## src/rtl/mmio_responder.sv

```systemverilog
// Memory-mapped responder: passes RAM accesses through to an external
// synchronous RAM and answers IO accesses from a small register set.
// The IO registers are LED, synchronised switches, and a periodic timer
// with compare/match and a read-to-clear status flag.
// Every read returns its data exactly one cycle after the request.
//
// Response-select FSM
//   state     | meaning
//   RESP_NONE | no read last cycle; read_data is driven to zero
//   RESP_RAM  | RAM read last cycle; read_data follows ram_dout
//   RESP_IO   | IO read last cycle; read_data is the captured IO value
module mmio_responder #(
    parameter int SYNC_STAGES = 2
) (
    input  logic        clk,
    input  logic        reset,
    input  logic [1:0]  mem_cmd,
    input  logic [8:0]  mem_addr,
    input  logic [15:0] write_data,
    input  logic [15:0] ram_dout,
    input  logic [7:0]  sw,
    output logic        ram_write,
    output logic [15:0] read_data,
    output logic [7:0]  led,
    output logic        timer_irq
);

    localparam logic [1:0] CMD_WRITE = 2'b00;
    localparam logic [1:0] CMD_READ  = 2'b01;

    localparam logic [8:0] ADDR_LED    = 9'h100;
    localparam logic [8:0] ADDR_SW     = 9'h140;
    localparam logic [8:0] ADDR_COUNT  = 9'h180;
    localparam logic [8:0] ADDR_CMP    = 9'h181;
    localparam logic [8:0] ADDR_STATUS = 9'h182;
    localparam logic [8:0] ADDR_CTRL   = 9'h183;

    typedef enum logic [1:0] {
        RESP_NONE = 2'd0,
        RESP_RAM  = 2'd1,
        RESP_IO   = 2'd2
    } resp_t;

    resp_t resp_q;
    resp_t resp_d;

    logic        is_read;
    logic        is_write;
    logic        io_sel;

    logic        wr_led;
    logic        wr_count;
    logic        wr_cmp;
    logic        wr_ctrl;
    logic        rd_status;

    logic [7:0]  led_q;
    logic [15:0] count_q;
    logic [15:0] count_d;
    logic [15:0] cmp_q;
    logic        enable_q;
    logic        flag_q;
    logic        flag_d;
    logic        match;

    logic [SYNC_STAGES-1:0][7:0] sw_pipe;
    logic [7:0]  sw_sync;

    logic [15:0] io_value;
    logic [15:0] io_rdata_q;

    // Command decode shared by the write strobes and the read path.
    always_comb begin
        is_read   = (mem_cmd == CMD_READ);
        is_write  = (mem_cmd == CMD_WRITE);
        io_sel    = mem_addr[8];
        wr_led    = is_write && (mem_addr == ADDR_LED);
        wr_count  = is_write && (mem_addr == ADDR_COUNT);
        wr_cmp    = is_write && (mem_addr == ADDR_CMP);
        wr_ctrl   = is_write && (mem_addr == ADDR_CTRL);
        rd_status = is_read  && (mem_addr == ADDR_STATUS);
    end

    assign ram_write = is_write && !io_sel;

    // Switch synchroniser; only the last stage is ever looked at.
    always_ff @(posedge clk or posedge reset) begin
        if (reset) begin
            sw_pipe <= '0;
        end else begin
            sw_pipe <= {sw_pipe[SYNC_STAGES-2:0], sw};
        end
    end

    assign sw_sync = sw_pipe[SYNC_STAGES-1];

    // Timer next state: a bus write to COUNT overrides both the match
    // reload and the increment; the match itself still sets the flag.
    always_comb begin
        match   = enable_q && (count_q == cmp_q);
        count_d = count_q;
        if (wr_count) begin
            count_d = write_data;
        end else if (match) begin
            count_d = 16'h0000;
        end else if (enable_q) begin
            count_d = count_q + 16'd1;
        end

        flag_d = flag_q;
        if (match) begin
            flag_d = 1'b1;
        end else if (rd_status) begin
            flag_d = 1'b0;
        end
    end

    // IO register file and timer state.
    always_ff @(posedge clk or posedge reset) begin
        if (reset) begin
            led_q    <= 8'h00;
            count_q  <= 16'h0000;
            cmp_q    <= 16'h0000;
            enable_q <= 1'b0;
            flag_q   <= 1'b0;
        end else begin
            if (wr_led) begin
                led_q <= write_data[7:0];
            end
            if (wr_cmp) begin
                cmp_q <= write_data;
            end
            if (wr_ctrl) begin
                enable_q <= write_data[0];
            end
            count_q <= count_d;
            flag_q  <= flag_d;
        end
    end

    // IO read mux over pre-edge register values; unmapped addresses read zero.
    always_comb begin
        io_value = 16'h0000;
        case (mem_addr)
            ADDR_LED:    io_value = {8'h00, led_q};
            ADDR_SW:     io_value = {8'h00, sw_sync};
            ADDR_COUNT:  io_value = count_q;
            ADDR_CMP:    io_value = cmp_q;
            ADDR_STATUS: io_value = {15'h0000, flag_q};
            ADDR_CTRL:   io_value = {15'h0000, enable_q};
            default:     io_value = 16'h0000;
        endcase
    end

    // Capture IO read data so it is presented in the following cycle.
    always_ff @(posedge clk or posedge reset) begin
        if (reset) begin
            io_rdata_q <= 16'h0000;
        end else if (is_read && io_sel) begin
            io_rdata_q <= io_value;
        end
    end

    // Response-select state register.
    always_ff @(posedge clk or posedge reset) begin
        if (reset) begin
            resp_q <= RESP_NONE;
        end else begin
            resp_q <= resp_d;
        end
    end

    // Response-select next state and read_data steering.
    always_comb begin
        resp_d    = RESP_NONE;
        read_data = 16'h0000;
        if (is_read) begin
            resp_d = io_sel ? RESP_IO : RESP_RAM;
        end
        case (resp_q)
            RESP_RAM: read_data = ram_dout;
            RESP_IO:  read_data = io_rdata_q;
            default:  read_data = 16'h0000;
        endcase
    end

    assign led       = led_q;
    assign timer_irq = flag_q;

endmodule
```

## config.mk

```make
export PLATFORM = asap7
export DESIGN_NAME = mmio_responder
export DESIGN_NICKNAME = d
export VERILOG_FILES = /design/src/rtl/mmio_responder.sv
export SDC_FILE = /design/constraint.sdc
export NUM_CORES = 1
export LEC_CHECK = 0
export BUFFER_PORTS_ARGS = -buffer_cell BUFx2_ASAP7_75t_R
export CAP_MARGIN = 25
export CORE_MARGIN = 0.5
export CORE_UTILIZATION = 50
export CORNER = BC
export DETAILED_ROUTE_END_ITERATION = 7
export GPL_ROUTABILITY_DRIVEN = 0
export PLACE_DENSITY = 0.76
export RECOVER_POWER = 25
export SKIP_LAST_GASP = 1
export SYNTH_ARGS = -nofsm -noshare
export SYNTH_HDL_FRONTEND = slang
export SYNTH_SLANG_ARGS = --single-unit
```

## constraint.sdc

```tcl
# times in ps, capacitances in fF
create_clock -name clk -period 290 [get_ports clk]
set_clock_uncertainty 10 [all_clocks]
set_input_delay 58 -clock clk [delete_from_list [all_inputs] [get_ports clk]]
set_output_delay 58 -clock clk [all_outputs]
set_load 5 [all_outputs]
```

==> flow_metrics.env, run 1 <==
export IMPL_flow_area_growth_from_synthesis_pct=20.9
export IMPL_finalWorstSetupSlack_ps=30.5
export IMPL_count_of_different_cell_masters_after_synthesis=34
export IMPL_synthesis_area_um2=60.2
export IMPL_setup_violations=0
export IMPL_core_area_um2=118
export IMPL_nNetsFinal=618
export IMPL_timing_worst_setup_path_type="reg -> reg"
export IMPL_route_detailed_drc=0
export IMPL_max_cap_violations=0
export IMPL_cp_max_fo=16
export IMPL_row_count=40
export IMPL_total_leakage_power_uw=0.0387
export IMPL_routedLengthm2_um=425
export IMPL_floorplan_initialDensity_pct=51.1
export IMPL_clockRootBuffer="BUFx4_ASAP7_75t_R"
export IMPL_report_final_slew_viol_count=0
export IMPL_ant_nets=0
export IMPL_cts_resized=0
export IMPL_totalNegativeSetupSlack_ps=0
export IMPL_irDropWorstVdd_mv=5.73
export IMPL_max_slew_margin_pct=37.3
export IMPL_synth_top_area_share_pct=47.8
export IMPL_total_power_of_the_final_layout_uw=906
export IMPL_ys_dominant_reg_cell="DFFASRHQNx1_ASAP7_75t_R"
export IMPL_run_status="completed"
export IMPL_m4_length_um=149
export IMPL_worstHoldPathCells=2
export IMPL_clock_fmax_mhz=3850
export IMPL_overflow=0
export IMPL_timing_reg2reg_worst_path_depth=6
export IMPL_worst_setup_hold_path_clk_slew_ps=17
export IMPL_post_cts_setup_buffers=0
export IMPL_netlist_top_cells_count="DFFASRHQNx1_ASAP7_75t_R, INVx1_ASAP7_75t_R, OA21x2_ASAP7_75t_R"
export IMPL_powerDensity_nw_per_um2=12400
export IMPL_wl_m3_um=576
export IMPL_number_of_vias_after_detailed_routing=4449
export IMPL_number_of_buffers_inserted_during_clock_tree_synthesis=9
export IMPL_library_cell_with_the_highest_instance_count_after_synthesis="DFFASRHQNx1_ASAP7_75t_R"
export IMPL_die_area_um2=143
export IMPL_rsz0062_at_grt="false"
export IMPL_worst_slew_pin_transition_ps=201
export IMPL_async_set_or_reset_flop_fraction_in_the_synthesized_netlist_pct=100
export IMPL_via_count_of_the_first_global_routing_pass=3898
export IMPL_cts_hold_repair_buffers=8
export IMPL_grt_usage_pct=9.95
export IMPL_antenna_cells=0
export IMPL_ff2ff_setup_slack_ps=31
export IMPL_cts_sink_count=76
export IMPL_startpoint_type_of_the_worst_setup_path="flip-flop"
export IMPL_worst_hold_path_endpoint="sw_pipe[4]"
export IMPL_ys_warn_count=1
export IMPL_required_ps=322
export IMPL_fraction_of_layout_instances_using_a_drive_strength_above_1_pct=34.7
export IMPL_ys_top_cells_by_area="DFFASRHQNx1_ASAP7_75t_R, OA21x2_ASAP7_75t_R, INVx1_ASAP7_75t_R, NAND2x1_ASAP7_75t_R, OAI22x1_ASAP7_75t_R"
export IMPL_min_delay_path_class="in -> reg"
export IMPL_drtPass1Iterations=4
export IMPL_layout_min_cycle_time_ps=259
export IMPL_pin_count_of_the_biggest_net_entering_global_routing=57
export IMPL_hp_start="sw[4]"
export IMPL_final_min_period_over_clock_period_pct=89.5
export IMPL_crit_arrival_ps=291
export IMPL_cell_count_after_synthesis=405
export IMPL_preCtsSetupSlack_ps=23.2
export IMPL_synth_sequential_area_ratio_pct=47.8
export IMPL_route_detailed_vias_per_inst=6.84
export IMPL_cts_tree="built"
export IMPL_fp_dieW_um=12.0
export IMPL_global_route_wire_length_before_repair_um=1860
export IMPL_final_hold_viol_count=0
export IMPL_die_h_um=12.0
export IMPL_bufs_on_longest_clock_path=2
export IMPL_dr_first_iter_drc_count=112
export IMPL_design_portCount=79
export IMPL_filler_cell_count=628
export IMPL_hold_slack_ps=9.90
export IMPL_cell_chain_of_the_critical_path="XOR2x2 -> OR4x1 -> OR5x1 -> OA211x2 -> AO32x1 -> AO21x1"
export IMPL_final_core_utilization_pct=61.8
export IMPL_postRouteWirelength_um=1180
export IMPL_post_synthesis_mean_instance_area_um2=0.149
export IMPL_r2r_start="count_q[5]"
export IMPL_avgRoutedWirePerCell_um=1.81
export IMPL_cts_htree_levels=3
export IMPL_detailedPlacementHpwl_um=902
export IMPL_source_to_sink_clock_delay_at_the_later_pin_of_the_worst_skew_pair_ps=47
export IMPL_crit_path_end_kind="flip-flop"
export IMPL_ys_ff_latch=76
export IMPL_slowest_stage="DFFASRHQNx1_ASAP7_75t_R"
export IMPL_rr_endpoint="count_q[1]"
export IMPL_yosysTopAreaCell="DFFASRHQNx1_ASAP7_75t_R"
export IMPL_io_buffer_count=78
export IMPL_critPathMaxStageDelay_ps=57
==> layout by cell type, fill, tap and decap left out <==
master                   count
BUFx2_ASAP7_75t_R           91
AO22x1_ASAP7_75t_R          17
OAI21x1_ASAP7_75t_R          1
XNOR2x2_ASAP7_75t_R          2
OA222x2_ASAP7_75t_R          1
BUFx8_ASAP7_75t_R            1
AO32x1_ASAP7_75t_R           6
BUFx12_ASAP7_75t_R           2
AND3x1_ASAP7_75t_R           4
OA21x2_ASAP7_75t_R          34
AO21x2_ASAP7_75t_R           4
OR5x1_ASAP7_75t_R            5
BUFx6f_ASAP7_75t_R           1
NOR2x1_ASAP7_75t_R          10
XOR2x1_ASAP7_75t_R           1
AO221x1_ASAP7_75t_R          7
TIEHIx1_ASAP7_75t_R         76
OR4x1_ASAP7_75t_R           12
AO222x2_ASAP7_75t_R          3
BUFx3_ASAP7_75t_R           12
AND2x2_ASAP7_75t_R           3
INVx1_ASAP7_75t_R           62
OA211x2_ASAP7_75t_R         10
AND4x2_ASAP7_75t_R           4
BUFx4_ASAP7_75t_R            9
AOI21x1_ASAP7_75t_R          9
XOR2x2_ASAP7_75t_R          10
OR2x4_ASAP7_75t_R            2
AO21x1_ASAP7_75t_R          19
NAND2x1_ASAP7_75t_R         27
OR2x2_ASAP7_75t_R            8
OAI22x1_ASAP7_75t_R         16
OR3x1_ASAP7_75t_R           24
OR3x2_ASAP7_75t_R            1
DFFASRHQNx1_ASAP7_75t_R     76
==> sequential cells by signal, summed over array words and instances, names as in the netlist <==
register / flops
sw_sync: 8
resp_q: 2
io_rdata_q: 16
count_q: 16
cmp_q: 16
led: 8
enable_q: 1
timer_irq: 1
sw_pipe: 8
==> metal layers <==
layer,vias up,part of all wire [%],global-route usage (%)
M6,0,0,0
M2,2421,36,24.2
M7,-,0,0
M1,1655,-,-
M3,331,49,19.2
M4,42,13,3.06
M5,0,2.0,2.51
==> report_power, final <==
| part | internal [uW] | switching [uW] |
|---|---|---|
| Combinational | 107 | 95.1 |
| Sequential | 370 | 51.1 |
| Clock | 153 | 129 |
| Total | 630 | 276 |
==> logic make-up (layout without fill, tap and decap cells) <==
group	Yosys count	in the layout	share of synthesized area, %
other	1	76	0.0726
AND/OR/NAND/NOR	100	100	15.4
XOR/XNOR	13	13	3.49
flip-flops	76	76	47.8
buffers and inverters	88	178	8.55
AO/OA/AOI/OAI	127	127	24.7
==> final cells by class <==
class	count	area, um2	share of cell area, %
Timing Repair Buffer	100	7.54	10.4
Clock buffer	16	1.85	2.54
Tap cell	80	2.33	3.21
Inverter	62	2.71	3.73
Tie cell	76	3.32	4.57
Multi-Input combinational cell	240	26.2	36.0
Sequential cell	76	28.8	39.6
==> per-stage QoR <==
stage               std cells  cell area, um2
global route              650            72.8
global placement          626            70.5
floorplan                 480            63.5
detailed placement        626            70.5
finish                    650            72.8
CTS                       650            72.9
==> worst max-delay path by stage <==
stage	start	to	slack, ps	depth (start not counted)
finish	count_q[5]	count_q[1]	31	6
global route	count_q[3]	count_q[1]	27	6
CTS	count_q[5]	count_q[8]	33	6
detailed placement	mem_addr[7]	count_q[2]	23	7
global placement	mem_addr[8]	count_q[6]	27	7
floorplan	mem_addr[7]	cmp_q[1]	35	9
==> worst max-delay path, delay by kind of cell, from the launching register on <==
family,cells,cell delay (ps)
XOR/XNOR,1,28
flip-flops,1,57
AO/OA/AOI/OAI,3,88
AND/OR/NAND/NOR,2,69
Note: power is estimated with default switching activity, not from simulation.
==> run 2, diff against run 1 <==
--- a/config.mk
+++ b/config.mk
@@ -5,14 +5,17 @@
 export SDC_FILE = /design/constraint.sdc
 export NUM_CORES = 1
 export LEC_CHECK = 0
+export ABC_CLOCK_PERIOD_IN_PS = 290
 export BUFFER_PORTS_ARGS = -buffer_cell BUFx2_ASAP7_75t_R
 export CAP_MARGIN = 25
+export CELL_PAD_IN_SITES_DETAIL_PLACEMENT = 0
+export CELL_PAD_IN_SITES_GLOBAL_PLACEMENT = 1
 export CORE_MARGIN = 0.5
-export CORE_UTILIZATION = 50
+export CORE_UTILIZATION = 46
 export CORNER = BC
 export DETAILED_ROUTE_END_ITERATION = 7
 export GPL_ROUTABILITY_DRIVEN = 0
-export PLACE_DENSITY = 0.76
+export PLACE_DENSITY = 0.85
 export RECOVER_POWER = 25
 export SKIP_LAST_GASP = 1
 export SYNTH_ARGS = -nofsm -noshare
==> run 2 against run 1 <==
Effect of this change:
- combinational power grew 3%
- routed wire length grew 2.1%
- global-route usage is essentially flat
- register-to-register slack lost 2 ps
- non-clock buffer count grew 3
- sequential share of layout area shrank 0.24 points
- count of clock-buffer cells in the layout shrank 4
- cell area grew 0.60%
- core utilization shrank 5.1 points
- final cell count grew 1.1%
==> flow_metrics.env, run 2 (synthesis results as in run 1) <==
export IMPL_nNetsFinal=621
export IMPL_grt_usage_pct=9.92
export IMPL_crit_buf_inv=0
export IMPL_total_leakage_power_uw=0.0392
export IMPL_required_ps=323
export IMPL_floorplan_initialDensity_pct=46.6
export IMPL_powerDensity_nw_per_um2=12500
export IMPL_total_switching_power_uw=289
export IMPL_ant_nets=0
export IMPL_run_status="completed"
export IMPL_die_area_um2=155
export IMPL_slowest_stage="DFFASRHQNx1_ASAP7_75t_R"
export IMPL_source_to_sink_clock_delay_at_the_later_pin_of_the_worst_skew_pair_ps=47
export IMPL_final_core_utilization_pct=56.7
export IMPL_io_buffer_count=78
export IMPL_preCtsSetupSlack_ps=24.9
export IMPL_global_route_wire_length_before_repair_um=1900
export IMPL_critical_path_top_delay_family="compound AO/OA/AOI/OAI gates"
export IMPL_crit_arrival_ps=294
export IMPL_switching_share_pct=31.7
export IMPL_overflow=0
export IMPL_crit_path_end_kind="flip-flop"
export IMPL_largest_registers="cmp_q x16, count_q x16, io_rdata_q x16"
export IMPL_worst_setup_hold_path_clk_slew_ps=19
export IMPL_antenna_cells=0
export IMPL_pin_count_of_the_biggest_net_entering_global_routing=56
export IMPL_drtPass1Iterations=4
export IMPL_finalWorstSetupSlack_ps=28.9
export IMPL_layout_min_cycle_time_ps=261
export IMPL_cp_max_fo=16
export IMPL_cts_tree="built"
export IMPL_clockRootBuffer="BUFx4_ASAP7_75t_R"
export IMPL_critPathMaxStageDelay_ps=58
export IMPL_timing_worst_setup_path_type="reg -> reg"
export IMPL_power_sequential_fraction_pct=45.6
export IMPL_max_cap_violations=0
export IMPL_clock_fmax_mhz=3830
export IMPL_internal_power_uw=623
export IMPL_bufs_on_longest_clock_path=2
export IMPL_die_h_um=12.4
export IMPL_irDropWorstVdd_mv=4.10
export IMPL_combinationalPowerShare_pct=22.8
export IMPL_min_delay_path_class="in -> reg"
export IMPL_cell_chain_of_the_critical_path="XOR2x2 -> OR4x1 -> OR5x1 -> OA211x2 -> AO32x1 -> AO21x2"
export IMPL_totalNegativeSetupSlack_ps=0
export IMPL_max_slew_margin_pct=37.9
export IMPL_detailedPlacementHpwl_um=932
export IMPL_worst_slew_pin_transition_ps=199
export IMPL_rsz0062_at_grt="false"
export IMPL_avgRoutedWirePerCell_um=1.83
export IMPL_number_of_buffers_inserted_during_clock_tree_synthesis=9
export IMPL_row_count=42
export IMPL_final_hold_viol_count=0
export IMPL_leading_cell_types_in_the_layout_fill_and_taps_excluded="BUFx2_ASAP7_75t_R, DFFASRHQNx1_ASAP7_75t_R, TIEHIx1_ASAP7_75t_R"
export IMPL_via_count_of_the_first_global_routing_pass=3941
export IMPL_postRouteWirelength_um=1200
export IMPL_fp_dieW_um=12.4
export IMPL_cts_htree_levels=3
export IMPL_post_cts_setup_buffers=0
export IMPL_route_detailed_drc=0
export IMPL_most_common_library_cell_in_the_layout_ignoring_fill_and_taps="BUFx2_ASAP7_75t_R"
export IMPL_startpoint_type_of_the_worst_setup_path="flip-flop"
export IMPL_number_of_vias_after_detailed_routing=4389
export IMPL_report_final_slew_viol_count=0
export IMPL_design_portCount=79
export IMPL_fraction_of_layout_instances_using_a_drive_strength_above_1_pct=35.1
export IMPL_dr_first_iter_drc_count=137
export IMPL_core_area_um2=129
export IMPL_setup_violations=0
export IMPL_flow_area_growth_from_synthesis_pct=21.6
export IMPL_cts_sink_count=76
export IMPL_part_of_the_total_power_dissipated_in_the_clock_network_pct=31.6
export IMPL_route_detailed_vias_per_inst=6.68
export IMPL_final_min_period_over_clock_period_pct=90.0
export IMPL_filler_cell_count=733
## run 2: cell count changes in the layout (fill, tap and decap cells not counted), sizes merged
cell  before  now
BUF      116  115
INV       62   66
## run 2: layout make-up
class	count	area, um2	area share [%]
Tap cell	84	2.45	3.35
Clock buffer	12	1.56	2.13
Clock inverter	4	0.350	0.478
Sequential cell	76	28.8	39.3
Inverter	62	2.71	3.70
Tie cell	76	3.32	4.54
Multi-Input combinational cell	240	26.2	35.8
Timing Repair Buffer	103	7.80	10.7
## run 2: power by group through the flow
stage	logic (uW)	registers, uW	clock network [uW]
6_report	208	416	288
5_1_grt	218	419	303
4_1_cts	209	416	292
3_5_place_dp	205	425	0
3_3_place_gp	203	424	0
2_1_floorplan	184	412	0
## run 2: metal layers
layer | wire, um | GRT usage [%]
M7 | 0 | 0
M6 | 0 | 0
M5 | 24 | 2.29
M4 | 135 | 2.63
M3 | 585 | 19.9
M2 | 454 | 23.9
## run 2: path summary, 6_finish.rpt
| path | from | endpoint | slack (ps) | depth (start not counted) |
|---|---|---|---|---|
| hold reg to reg | sw_pipe[4] | sw_sync[4] | 20 | 1 |
| setup / recovery | count_q[5] | count_q[6] | 29 | 6 |
| hold / removal | sw[2] | sw_pipe[2] | 10 | 2 |
| setup reg to reg | count_q[5] | count_q[6] | 29 | 6 |
| min in group asynchronous | reset | io_rdata_q[3] | 27 | 2 |
| max in group asynchronous | reset | count_q[15] | 112 | 3 |
## run 2: stage by stage
| step | total power, uW | std cells | instance area [um2] | hold slack, ps |
|---|---|---|---|---|
| detailed placement | 630 | 633 | 70.8 | 21.3 |
| finish | 912 | 657 | 73.2 | 9.57 |
| global route | 940 | 657 | 73.2 | 6.43 |
| CTS | 916 | 657 | 73.3 | 8.68 |
| floorplan | 596 | 480 | 63.5 | 20.8 |
| global placement | 627 | 633 | 70.8 | 21.0 |
## run 2: what timing repair did
| action | in CTS | in global routing |
|---|---|---|
| resized for setup | 0 | 0 |
| hold buffers | 8 | 0 |
| endpoints found under the hold margin | 8 | 0 |
